==> config.mk <==
export PLATFORM = asap7
export DESIGN_NAME = id_ex_stage_reg_flat
export DESIGN_NICKNAME = d
export VERILOG_FILES = /design/src/rtl/id_ex_stage_reg_if.sv /design/src/rtl/id_ex_stage_reg.sv /design/src/flat_wrapper.sv
export SDC_FILE = /design/constraint.sdc
export NUM_CORES = 1
export LEC_CHECK = 0
export ABC_AREA = 1
export BUFFER_PORTS_ARGS = -buffer_cell BUFx2_ASAP7_75t_R
export CAP_MARGIN = 20
export CORE_UTILIZATION = 38
export CORNER = BC
export DETAILED_ROUTE_END_ITERATION = 8
export GPL_TIMING_DRIVEN = 0
export SLEW_MARGIN = 20
export SYNTH_ARGS = -nofsm -noshare
export SYNTH_HDL_FRONTEND = slang
export SYNTH_SLANG_ARGS = --single-unit
==> constraint.sdc <==
# times in ps, capacitances in fF
create_clock -name clk -period 250 [get_ports clk]
set_clock_uncertainty 5 [all_clocks]
set_input_delay 50 -clock clk [delete_from_list [all_inputs] [get_ports clk]]
set_output_delay 50 -clock clk [all_outputs]
set_load 1 [all_outputs]
==> src/rtl/id_ex_stage_reg_if.sv <==
// id_ex_stage_reg_if: ID-side bundle in, EX-side bundle out, plus stall/bubble/redirect handshake
interface id_ex_stage_reg_if #(
    parameter int DATA_W = 32,
    parameter int RA_W   = 5
);
    logic              id_valid;
    logic              id_alusrca;
    logic [1:0]        id_alusrcb;
    logic [1:0]        id_memtoreg;
    logic              id_regwrite;
    logic              id_dmemread;
    logic              id_dmemwrite;
    logic [1:0]        id_aluop;
    logic [1:0]        id_regdst;
    logic [5:0]        id_funct;
    logic [RA_W-1:0]   id_rs;
    logic [RA_W-1:0]   id_rt;
    logic [RA_W-1:0]   id_rd;
    logic [DATA_W-1:0] id_rs_data;
    logic [DATA_W-1:0] id_rt_data;
    logic [DATA_W-1:0] id_imm;
    logic [DATA_W-1:0] id_pc4;
    logic              flush;
    logic              ex_hold;
    logic              ex_valid;
    logic              ex_alusrca;
    logic [1:0]        ex_alusrcb;
    logic [1:0]        ex_memtoreg;
    logic              ex_regwrite;
    logic              ex_dmemread;
    logic              ex_dmemwrite;
    logic [1:0]        ex_aluop;
    logic [1:0]        ex_regdst;
    logic [5:0]        ex_funct;
    logic [RA_W-1:0]   ex_rs;
    logic [RA_W-1:0]   ex_rt;
    logic [RA_W-1:0]   ex_rd;
    logic [DATA_W-1:0] ex_rs_data;
    logic [DATA_W-1:0] ex_rt_data;
    logic [DATA_W-1:0] ex_imm;
    logic [DATA_W-1:0] ex_pc4;
    logic [RA_W-1:0]   ex_dst;
    logic              stall;
    logic              bubble;

    modport master (
        output id_valid, id_alusrca, id_alusrcb, id_memtoreg, id_regwrite, id_dmemread,
               id_dmemwrite, id_aluop, id_regdst, id_funct, id_rs, id_rt, id_rd,
               id_rs_data, id_rt_data, id_imm, id_pc4, flush, ex_hold,
        input  ex_valid, ex_alusrca, ex_alusrcb, ex_memtoreg, ex_regwrite, ex_dmemread,
               ex_dmemwrite, ex_aluop, ex_regdst, ex_funct, ex_rs, ex_rt, ex_rd,
               ex_rs_data, ex_rt_data, ex_imm, ex_pc4, ex_dst, stall, bubble
    );

    modport slave (
        input  id_valid, id_alusrca, id_alusrcb, id_memtoreg, id_regwrite, id_dmemread,
               id_dmemwrite, id_aluop, id_regdst, id_funct, id_rs, id_rt, id_rd,
               id_rs_data, id_rt_data, id_imm, id_pc4, flush, ex_hold,
        output ex_valid, ex_alusrca, ex_alusrcb, ex_memtoreg, ex_regwrite, ex_dmemread,
               ex_dmemwrite, ex_aluop, ex_regdst, ex_funct, ex_rs, ex_rt, ex_rd,
               ex_rs_data, ex_rt_data, ex_imm, ex_pc4, ex_dst, stall, bubble
    );
endinterface

==> src/rtl/id_ex_stage_reg.sv <==
// id_ex_stage_reg: ID/EX pipeline register with load-use detection; ID_EX_PERF_CNT_EN adds bubble/hold counters
module id_ex_stage_reg #(
    parameter int DATA_W   = 32,
    parameter int RA_W     = 5,
    parameter int LINK_REG = 31
) (
    input  logic clk,
    input  logic rst_n,
    id_ex_stage_reg_if.slave bus
`ifdef ID_EX_PERF_CNT_EN
    ,
    output logic [31:0] perf_bubble_cnt,
    output logic [31:0] perf_hold_cnt
`endif
);
    localparam logic [RA_W-1:0] LINK = RA_W'(LINK_REG);

    logic            luh;
    logic            do_hold;
    logic            do_bubble;
    logic [RA_W-1:0] dst_sel;

    // hazard detection, edge-action select and destination resolution
    always_comb begin
        luh = bus.ex_valid && bus.ex_dmemread && (bus.ex_dst != '0) && bus.id_valid &&
              ((bus.ex_dst == bus.id_rs) || (bus.ex_dst == bus.id_rt));
        do_hold = !bus.flush && bus.ex_hold;
        do_bubble = bus.flush || (!bus.ex_hold && luh);
        bus.stall = !bus.flush && (luh || bus.ex_hold);
        dst_sel = bus.id_regdst == 2'd0 ? bus.id_rd :
                  bus.id_regdst == 2'd1 ? bus.id_rt :
                  bus.id_regdst == 2'd2 ? LINK : '0;
    end

    // control bits: cleared on bubble, frozen on hold, write-enables gated by id_valid on capture
    always_ff @(posedge clk or negedge rst_n) begin
        if (!rst_n) begin
            bus.ex_valid     <= 1'b0;
            bus.ex_regwrite  <= 1'b0;
            bus.ex_dmemread  <= 1'b0;
            bus.ex_dmemwrite <= 1'b0;
            bus.bubble       <= 1'b0;
        end else if (do_bubble) begin
            bus.ex_valid     <= 1'b0;
            bus.ex_regwrite  <= 1'b0;
            bus.ex_dmemread  <= 1'b0;
            bus.ex_dmemwrite <= 1'b0;
            bus.bubble       <= 1'b1;
        end else if (do_hold) begin
            bus.bubble       <= 1'b0;
        end else begin
            bus.ex_valid     <= bus.id_valid;
            bus.ex_regwrite  <= bus.id_valid && bus.id_regwrite;
            bus.ex_dmemread  <= bus.id_valid && bus.id_dmemread;
            bus.ex_dmemwrite <= bus.id_valid && bus.id_dmemwrite;
            bus.bubble       <= 1'b0;
        end
    end

    // datapath fields only move on a capture edge; bubbles and holds leave them as they were
    always_ff @(posedge clk or negedge rst_n) begin
        if (!rst_n) begin
            bus.ex_alusrca  <= 1'b0;
            bus.ex_alusrcb  <= '0;
            bus.ex_memtoreg <= '0;
            bus.ex_aluop    <= '0;
            bus.ex_regdst   <= '0;
            bus.ex_funct    <= '0;
            bus.ex_rs       <= '0;
            bus.ex_rt       <= '0;
            bus.ex_rd       <= '0;
            bus.ex_rs_data  <= '0;
            bus.ex_rt_data  <= '0;
            bus.ex_imm      <= '0;
            bus.ex_pc4      <= '0;
            bus.ex_dst      <= '0;
        end else if (!do_bubble && !do_hold) begin
            bus.ex_alusrca  <= bus.id_alusrca;
            bus.ex_alusrcb  <= bus.id_alusrcb;
            bus.ex_memtoreg <= bus.id_memtoreg;
            bus.ex_aluop    <= bus.id_aluop;
            bus.ex_regdst   <= bus.id_regdst;
            bus.ex_funct    <= bus.id_funct;
            bus.ex_rs       <= bus.id_rs;
            bus.ex_rt       <= bus.id_rt;
            bus.ex_rd       <= bus.id_rd;
            bus.ex_rs_data  <= bus.id_rs_data;
            bus.ex_rt_data  <= bus.id_rt_data;
            bus.ex_imm      <= bus.id_imm;
            bus.ex_pc4      <= bus.id_pc4;
            bus.ex_dst      <= dst_sel;
        end
    end

`ifdef ID_EX_PERF_CNT_EN
    // free-running wrap-around counters of bubble edges and hold edges
    always_ff @(posedge clk or negedge rst_n) begin
        if (!rst_n) begin
            perf_bubble_cnt <= '0;
            perf_hold_cnt   <= '0;
        end else begin
            perf_bubble_cnt <= perf_bubble_cnt + 32'(do_bubble);
            perf_hold_cnt   <= perf_hold_cnt + 32'(do_hold);
        end
    end
`endif
endmodule

==> src/flat_wrapper.sv <==
// flat-port wrapper written by rule: the top's interface ports become plain ports
module id_ex_stage_reg_flat 
#(
    parameter int DATA_W   = 32,
    parameter int RA_W     = 5,
    parameter int LINK_REG = 31
)
  (clk, rst_n, bus_id_valid, bus_id_alusrca, bus_id_alusrcb, bus_id_memtoreg, bus_id_regwrite, bus_id_dmemread, bus_id_dmemwrite, bus_id_aluop, bus_id_regdst, bus_id_funct, bus_id_rs, bus_id_rt, bus_id_rd, bus_id_rs_data, bus_id_rt_data, bus_id_imm, bus_id_pc4, bus_flush, bus_ex_hold, bus_ex_valid, bus_ex_alusrca, bus_ex_alusrcb, bus_ex_memtoreg, bus_ex_regwrite, bus_ex_dmemread, bus_ex_dmemwrite, bus_ex_aluop, bus_ex_regdst, bus_ex_funct, bus_ex_rs, bus_ex_rt, bus_ex_rd, bus_ex_rs_data, bus_ex_rt_data, bus_ex_imm, bus_ex_pc4, bus_ex_dst, bus_stall, bus_bubble);
  id_ex_stage_reg_if #(.DATA_W(DATA_W), .RA_W(RA_W)) bus_i ();
  input  logic clk;
  input  logic rst_n;
  input wire logic [$bits(bus_i.id_valid)-1:0] bus_id_valid;
  input wire logic [$bits(bus_i.id_alusrca)-1:0] bus_id_alusrca;
  input wire logic [$bits(bus_i.id_alusrcb)-1:0] bus_id_alusrcb;
  input wire logic [$bits(bus_i.id_memtoreg)-1:0] bus_id_memtoreg;
  input wire logic [$bits(bus_i.id_regwrite)-1:0] bus_id_regwrite;
  input wire logic [$bits(bus_i.id_dmemread)-1:0] bus_id_dmemread;
  input wire logic [$bits(bus_i.id_dmemwrite)-1:0] bus_id_dmemwrite;
  input wire logic [$bits(bus_i.id_aluop)-1:0] bus_id_aluop;
  input wire logic [$bits(bus_i.id_regdst)-1:0] bus_id_regdst;
  input wire logic [$bits(bus_i.id_funct)-1:0] bus_id_funct;
  input wire logic [$bits(bus_i.id_rs)-1:0] bus_id_rs;
  input wire logic [$bits(bus_i.id_rt)-1:0] bus_id_rt;
  input wire logic [$bits(bus_i.id_rd)-1:0] bus_id_rd;
  input wire logic [$bits(bus_i.id_rs_data)-1:0] bus_id_rs_data;
  input wire logic [$bits(bus_i.id_rt_data)-1:0] bus_id_rt_data;
  input wire logic [$bits(bus_i.id_imm)-1:0] bus_id_imm;
  input wire logic [$bits(bus_i.id_pc4)-1:0] bus_id_pc4;
  input wire logic [$bits(bus_i.flush)-1:0] bus_flush;
  input wire logic [$bits(bus_i.ex_hold)-1:0] bus_ex_hold;
  output wire logic [$bits(bus_i.ex_valid)-1:0] bus_ex_valid;
  output wire logic [$bits(bus_i.ex_alusrca)-1:0] bus_ex_alusrca;
  output wire logic [$bits(bus_i.ex_alusrcb)-1:0] bus_ex_alusrcb;
  output wire logic [$bits(bus_i.ex_memtoreg)-1:0] bus_ex_memtoreg;
  output wire logic [$bits(bus_i.ex_regwrite)-1:0] bus_ex_regwrite;
  output wire logic [$bits(bus_i.ex_dmemread)-1:0] bus_ex_dmemread;
  output wire logic [$bits(bus_i.ex_dmemwrite)-1:0] bus_ex_dmemwrite;
  output wire logic [$bits(bus_i.ex_aluop)-1:0] bus_ex_aluop;
  output wire logic [$bits(bus_i.ex_regdst)-1:0] bus_ex_regdst;
  output wire logic [$bits(bus_i.ex_funct)-1:0] bus_ex_funct;
  output wire logic [$bits(bus_i.ex_rs)-1:0] bus_ex_rs;
  output wire logic [$bits(bus_i.ex_rt)-1:0] bus_ex_rt;
  output wire logic [$bits(bus_i.ex_rd)-1:0] bus_ex_rd;
  output wire logic [$bits(bus_i.ex_rs_data)-1:0] bus_ex_rs_data;
  output wire logic [$bits(bus_i.ex_rt_data)-1:0] bus_ex_rt_data;
  output wire logic [$bits(bus_i.ex_imm)-1:0] bus_ex_imm;
  output wire logic [$bits(bus_i.ex_pc4)-1:0] bus_ex_pc4;
  output wire logic [$bits(bus_i.ex_dst)-1:0] bus_ex_dst;
  output wire logic [$bits(bus_i.stall)-1:0] bus_stall;
  output wire logic [$bits(bus_i.bubble)-1:0] bus_bubble;
  assign bus_i.id_valid = bus_id_valid;
  assign bus_i.id_alusrca = bus_id_alusrca;
  assign bus_i.id_alusrcb = bus_id_alusrcb;
  assign bus_i.id_memtoreg = bus_id_memtoreg;
  assign bus_i.id_regwrite = bus_id_regwrite;
  assign bus_i.id_dmemread = bus_id_dmemread;
  assign bus_i.id_dmemwrite = bus_id_dmemwrite;
  assign bus_i.id_aluop = bus_id_aluop;
  assign bus_i.id_regdst = bus_id_regdst;
  assign bus_i.id_funct = bus_id_funct;
  assign bus_i.id_rs = bus_id_rs;
  assign bus_i.id_rt = bus_id_rt;
  assign bus_i.id_rd = bus_id_rd;
  assign bus_i.id_rs_data = bus_id_rs_data;
  assign bus_i.id_rt_data = bus_id_rt_data;
  assign bus_i.id_imm = bus_id_imm;
  assign bus_i.id_pc4 = bus_id_pc4;
  assign bus_i.flush = bus_flush;
  assign bus_i.ex_hold = bus_ex_hold;
  assign bus_ex_valid = bus_i.ex_valid;
  assign bus_ex_alusrca = bus_i.ex_alusrca;
  assign bus_ex_alusrcb = bus_i.ex_alusrcb;
  assign bus_ex_memtoreg = bus_i.ex_memtoreg;
  assign bus_ex_regwrite = bus_i.ex_regwrite;
  assign bus_ex_dmemread = bus_i.ex_dmemread;
  assign bus_ex_dmemwrite = bus_i.ex_dmemwrite;
  assign bus_ex_aluop = bus_i.ex_aluop;
  assign bus_ex_regdst = bus_i.ex_regdst;
  assign bus_ex_funct = bus_i.ex_funct;
  assign bus_ex_rs = bus_i.ex_rs;
  assign bus_ex_rt = bus_i.ex_rt;
  assign bus_ex_rd = bus_i.ex_rd;
  assign bus_ex_rs_data = bus_i.ex_rs_data;
  assign bus_ex_rt_data = bus_i.ex_rt_data;
  assign bus_ex_imm = bus_i.ex_imm;
  assign bus_ex_pc4 = bus_i.ex_pc4;
  assign bus_ex_dst = bus_i.ex_dst;
  assign bus_stall = bus_i.stall;
  assign bus_bubble = bus_i.bubble;
  id_ex_stage_reg #(.DATA_W(DATA_W), .RA_W(RA_W), .LINK_REG(LINK_REG)) u_core (.clk(clk), .rst_n(rst_n), .bus(bus_i));
endmodule
==> results of run 1 <==
power by group:
part           leakage [nW]  internal (W)  switching, W
clock network          5.03      0.000553      0.000409
logic                  76.6      0.000411      0.000534
registers              19.2      0.000954     0.0000420
cell families (layout without fill, tap and decap cells):
| kind of cell | count (synthesis) | count (layout) | synth area share (%) |
|---|---|---|---|
| flops | 168 | 168 | 44.5 |
| other cells | 1 | 168 | 0.0306 |
| xor+xnor | 10 | 10 | 1.12 |
| compound gates | 181 | 181 | 14.7 |
| buf+inv | 257 | 823 | 9.67 |
| simple gates | 351 | 351 | 29.9 |
worst max path at each step:
stage / start / to / depth (start not counted) / slack, ps
after global routing: u_core.bus.ex_dst[0] / bus_stall / 9 / -60
after CTS: u_core.bus.ex_dst[0] / bus_stall / 9 / -56
after detailed placement: bus_id_rt[4] / bus_stall / 10 / -39
final: u_core.bus.ex_dst[0] / bus_stall / 9 / -48
after global placement: bus_id_rt[4] / bus_stall / 10 / -39
after floorplan: u_core.bus.ex_dst[4] / bus_stall / 8 / 4
routing by layer:
layer / vias up / global-route usage [%] / wire length [um]
M3: 635 / 19.7 / 1820
M6: 0 / 0 / 0
M4: 194 / 4.10 / 396
M1: 4278 / - / -
M2: 6153 / 22.2 / 1410
M5: 2 / 3.55 / 182
M7: - / 0 / 0
final cells by class:
class / instances / area [um^2]
Fill cell: 2024 / 167
Multi-Input combinational cell: 542 / 65.6
Sequential cell: 168 / 63.7
Timing Repair Buffer: 538 / 41.7
Inverter: 183 / 8.00
Buffer: 70 / 7.77
Tie cell: 168 / 7.35
Clock buffer: 24 / 4.78
Tap cell: 142 / 4.14
Clock inverter: 8 / 0.671
flip-flops by register name, indices dropped and copies added (netlist names), 6 cells and up:
name / flops
u_core.bus.ex_funct: 6
u_core.bus.ex_imm: 32
u_core.bus.ex_pc4: 32
u_core.bus.ex_rs_data: 32
u_core.bus.ex_rt_data: 32
stage by stage:
stage	instance area [um^2]	instances	total power [W]	utilization [%]
final	204	1843	0.00290	55.0
after global placement	179	1608	0.00186	48.2
after floorplan	150	1135	0.00155	-
after CTS	199	1823	0.00290	53.6
after detailed placement	179	1610	0.00186	48.4
after global routing	204	1843	0.00301	55.0
critical path, stage by stage, from the launching register on:
cell and delay [ps]:
DFFASRHQNx1 51, XNOR2x2 25, NOR2x1 10, NAND3x1 16, NAND2x1 9, AOI21x1 14
BUFx6f 16, BUFx12f 12, NOR2x2 5, BUFx3 15
timing repair:
action	4_1_cts	5_1_grt
pin swaps	4	69
setup buffers	10	16
endpoints found under the hold margin	209	0
hold buffers	171	0
cloned	0	10
resized for setup	27	66
endpoints found under the setup margin	68	159
layout by cell type (no fill, tap or decap):
cell type	count
BUFx8	1
BUFx4	1
INVx5	1
BUFx3	25
NOR2x1	6
BUFx10	16
BUFx2	542
DFFASRHQNx1	168
XOR2x2	2
OA21x2	5
NAND2x2	1
NAND2x1	174
TIEHIx1	168
AND4x1	1
INVx3	3
INVx1	183
BUFx6f	18
OAI21x1	168
XNOR2x2	8
OR3x1	1
AOI21x1	8
BUFx16f	2
NAND3x1	165
BUFx5	2
BUFx12f	14
BUFx4f	6
INVx4	4
BUFx12	5
NOR2x2	3
==> impl_metrics.tcl, run 1 <==
set metrics [dict create \
    period_minus_slack_ps 298 \
    tns_ps -170 \
    crit_path_start_kind "flip-flop" \
    worst-setup-path-type "reg2out" \
    r2r-end "u_core.bus.ex_pc4[1]" \
    synth.distinct_cells 19 \
    hpwl_mm 2.79 \
    maxSlewViolCount 0 \
    synth_common_cells "INVx1 (183), NAND2x1 (174), DFFASRHQNx1 (168), OAI21x1 (168), NAND3x1 (165)" \
    num_vias 11262 \
    start_util_pct 38.6 \
    fin_nets 1854 \
    worstReg2RegStart "u_core.bus.ex_dst[0]" \
    maxCapViolations 0 \
    rr_worst_depth 12 \
    die-area_um2 458 \
    die_x_um 21.4 \
    htree_levels 4 \
    period_share_pct 119 \
    wirelength_mm 3.80 \
    finalWorstSetupSlack_ps -48.3 \
    clock_latency_ps 64 \
    coreArea_um2 371 \
    grt_max_degree 65 \
    clkTransAtPathRegs_ps 14 \
    critPathCaptureType "primary output" \
    ios 335 \
    hold_class "in2async" \
    required_ps 195 \
    syn_avg_cell_area_um2 0.148 \
    hold_viol_final 0 \
    vias_per_cell 6.11 \
    ir_worst_vdd_mv 5.90 \
    outcome "complete, but fails checks" \
    power_density_mw_per_mm2 14200 \
    gr-total-overflow 0 \
    tightest_slew_ps 172 \
    place_ws_ps -38.9 \
    root_buffer "BUFx4" \
    port_buffers 331 \
    cts_tree "built" \
    wl_per_cell_um 2.06 \
    drt_iter0_drc 220 \
    syn_to_final_growth_pct 42.5 \
    first_global_vias 10954 \
    max_clock_freq_ghz 3.35 \
    gp_congestion 0.558 \
    ys.flop_type "DFFASRHQNx1" \
    rsz0062_at_grt "true" \
    synth-seq-cells 168 \
    antenna_cells 0 \
    leakagePower_nw 101 \
    grt_pass1_wl_mm 5.81 \
    syn_area_um2 143 \
    arrival_ps 243 \
    yosys_warnings 1 \
    violations "negative setup slack" \
    cts_made_buffers 17 \
    cts_buffer_depth 2 \
    rows 71 \
    netlist_instances 968 \
    relSlewSlack_pct 46.4 \
    first_pass_iters 4 \
    drc_errors 0 \
    grt_usage_pct 10.1 \
    synth.most_common_cell "INVx1" \
    die_height_um 21.4 \
    setup_viol 41 \
    async_flop_share_pct 100 \
    r2r_slack_ps -6 \
    cp_max_fo 4 \
    yosys.area.top_type "DFFASRHQNx1" \
    postRouteAntennaNets 0 \
    seq_area_frac_synth_pct 44.5 \
    synth_area_leaders "DFFASRHQNx1 (45%), NAND3x1 (19%), OAI21x1 (14%)" \
    synthDominantCellAreaShare_pct 44.5 \
    cts_sinks 168 \
    drive_above_1_share_pct 38.7 \
    holdWs_ps 6.21 \
]
No activity file was read; power rests on OpenSTA's default activity.
==> run 2, diff against run 1 <==
--- a/config.mk
+++ b/config.mk
@@ -16,3 +16,4 @@
 export SYNTH_ARGS = -nofsm -noshare
 export SYNTH_HDL_FRONTEND = slang
 export SYNTH_SLANG_ARGS = --single-unit
+export TNS_END_PERCENT = 5
==> impl_metrics.tcl, run 2 (same netlist as run 1, synthesis figures left out) <==
set metrics [dict create \
    grt_use_m3_pct 19.7 \
    first_pass_iters 3 \
    coreArea_um2 371 \
    antenna_cells 0 \
    die_height_um 21.4 \
    grt_most_used_layer "M2" \
    m4_usage_pct 4.10 \
    rr_worst_depth 10 \
    arrival_ps 243 \
    worst-setup-path-type "reg2out" \
    required_ps 195 \
    die-area_um2 458 \
    grt_pass1_wl_mm 5.81 \
    grt_max_degree 65 \
    rsz0062_at_grt "true" \
    ir_worst_vdd_mv 5.32 \
    rows 71 \
    vias_per_cell 6.13 \
    root_buffer "BUFx4" \
    grt_usage_pct 10.1 \
    gr-total-overflow 0 \
    cts_tree "built" \
    period_share_pct 119 \
    period_minus_slack_ps 298 \
    power_density_mw_per_mm2 14400 \
    hold_class "in2async" \
    drt_iter0_drc 200 \
    maxSlewViolCount 0 \
    wirelength_mm 3.76 \
    clkTransAtPathRegs_ps 14 \
    max_clock_freq_ghz 3.35 \
    gp_congestion 0.558 \
    groute.layer.m2.usage_pct 22.2 \
    syn_to_final_growth_pct 40.0 \
    tightest_slew_ps 179 \
    fin_nets 1840 \
    die_x_um 21.4 \
    cts_sinks 168 \
    wl_m2_mm 1.41 \
    mostFrequentLayoutCells "BUFx2 (548), INVx1 (183), NAND2x1 (174)" \
    mostFrequentLayoutCell "BUFx2" \
    setup_viol 1 \
    num_vias 11204 \
    clock_latency_ps 64 \
    fin_util_pct 54.0 \
    leakagePower_nw 97.3 \
    htree_levels 4 \
    hold_viol_final 0 \
    dp_cells 1610 \
    r2r_slack_ps 4 \
    cts_made_buffers 17 \
    violations "negative setup slack" \
    relSlewSlack_pct 44.1 \
    wl_per_cell_um 2.06 \
    finalWorstSetupSlack_ps -48.3 \
    postRouteAntennaNets 0 \
    start_util_pct 38.6 \
    place_ws_ps -38.9 \
    critPathCaptureType "primary output" \
    wl_m4_um 383 \
    ios 335 \
    cts_buffer_depth 2 \
    hpwl_mm 2.79 \
    drc_errors 0 \
    first_global_vias 10954 \
    r2r-end "u_core.bus.ex_imm[2]" \
    outcome "complete, but fails checks" \
    m3WireLength_mm 1.79 \
    drive_above_1_share_pct 38.2 \
    maxCapViolations 0 \
    crit_path_start_kind "flip-flop" \
    cp_max_fo 4 \
    final_cells 1829 \
    worstReg2RegStart "u_core.bus.ex_dst[0]" \
    port_buffers 331 \
]
[run 2: cell types whose count changed in the layout (fill, tap and decap cells not counted), sizes merged]
cell  previous run  this run
BUF            632       618
[run 2: worst max path at each step]
stage	cells past startpoint	start	endpoint	slack (ps)
global route	9	u_core.bus.ex_dst[1]	bus_stall	-60
floorplan	8	u_core.bus.ex_dst[4]	bus_stall	4
CTS	9	u_core.bus.ex_dst[0]	bus_stall	-56
global placement	10	bus_id_rt[4]	bus_stall	-39
detailed placement	10	bus_id_rt[4]	bus_stall	-39
finish	9	u_core.bus.ex_dst[0]	bus_stall	-48
[run 2: power by group]
| group | internal (W) | switching, W |
|---|---|---|
| clock network | 0.000553 | 0.000410 |
| registers | 0.000954 | 0.0000420 |
| logic | 0.000397 | 0.000529 |
[run 2: layer usage]
metal	vias to the layer above	share of wire, %
M2	6151	37
M5	2	4.8
M1	4250	-
M6	0	0
M4	192	10
M3	609	48
M7	-	0
[run 2: timing repair]
action | 4_1_cts | 5_1_grt
endpoints found under the setup margin | 68 | 159
cloned | 0 | 3
pin swaps | 4 | 6
setup buffers | 10 | 3
resized for setup | 27 | 28
hold endpoints to repair | 209 | 0
hold buffers | 171 | 0
[run 2: metrics by stage]
step           instance area [um^2]  setup TNS (ps)  total power, W  hold slack (ps)
2_1_floorplan                   150               0         0.00155             28.1
3_3_place_gp                    179           -4564         0.00186             40.1
3_5_place_dp                    179           -1128         0.00186             40.4
4_1_cts                         199           -60.5         0.00290            0.246
5_1_grt                         200            -212         0.00299             1.44
6_report                        200           -48.3         0.00289             6.37
[run 2: final cells by class]
cell class | instances | area (um^2)
Inverter | 183 | 8.00
Fill cell | 2042 | 170
Clock inverter | 8 | 0.671
Clock buffer | 24 | 4.78
Buffer | 74 | 7.13
Timing Repair Buffer | 520 | 38.9
Tap cell | 142 | 4.14
Multi-Input combinational cell | 542 | 65.6
Sequential cell | 168 | 63.7
Tie cell | 168 | 7.35
[run 2: critical path, stage by stage (launching register included)]
cell and delay (ps):
DFFASRHQNx1 51, XNOR2x2 26, NOR2x1 10, NAND3x1 16, NAND2x1 9, AOI21x1 15
BUFx6f 16, BUFx12f 12, NOR2x2 5, BUFx3 15
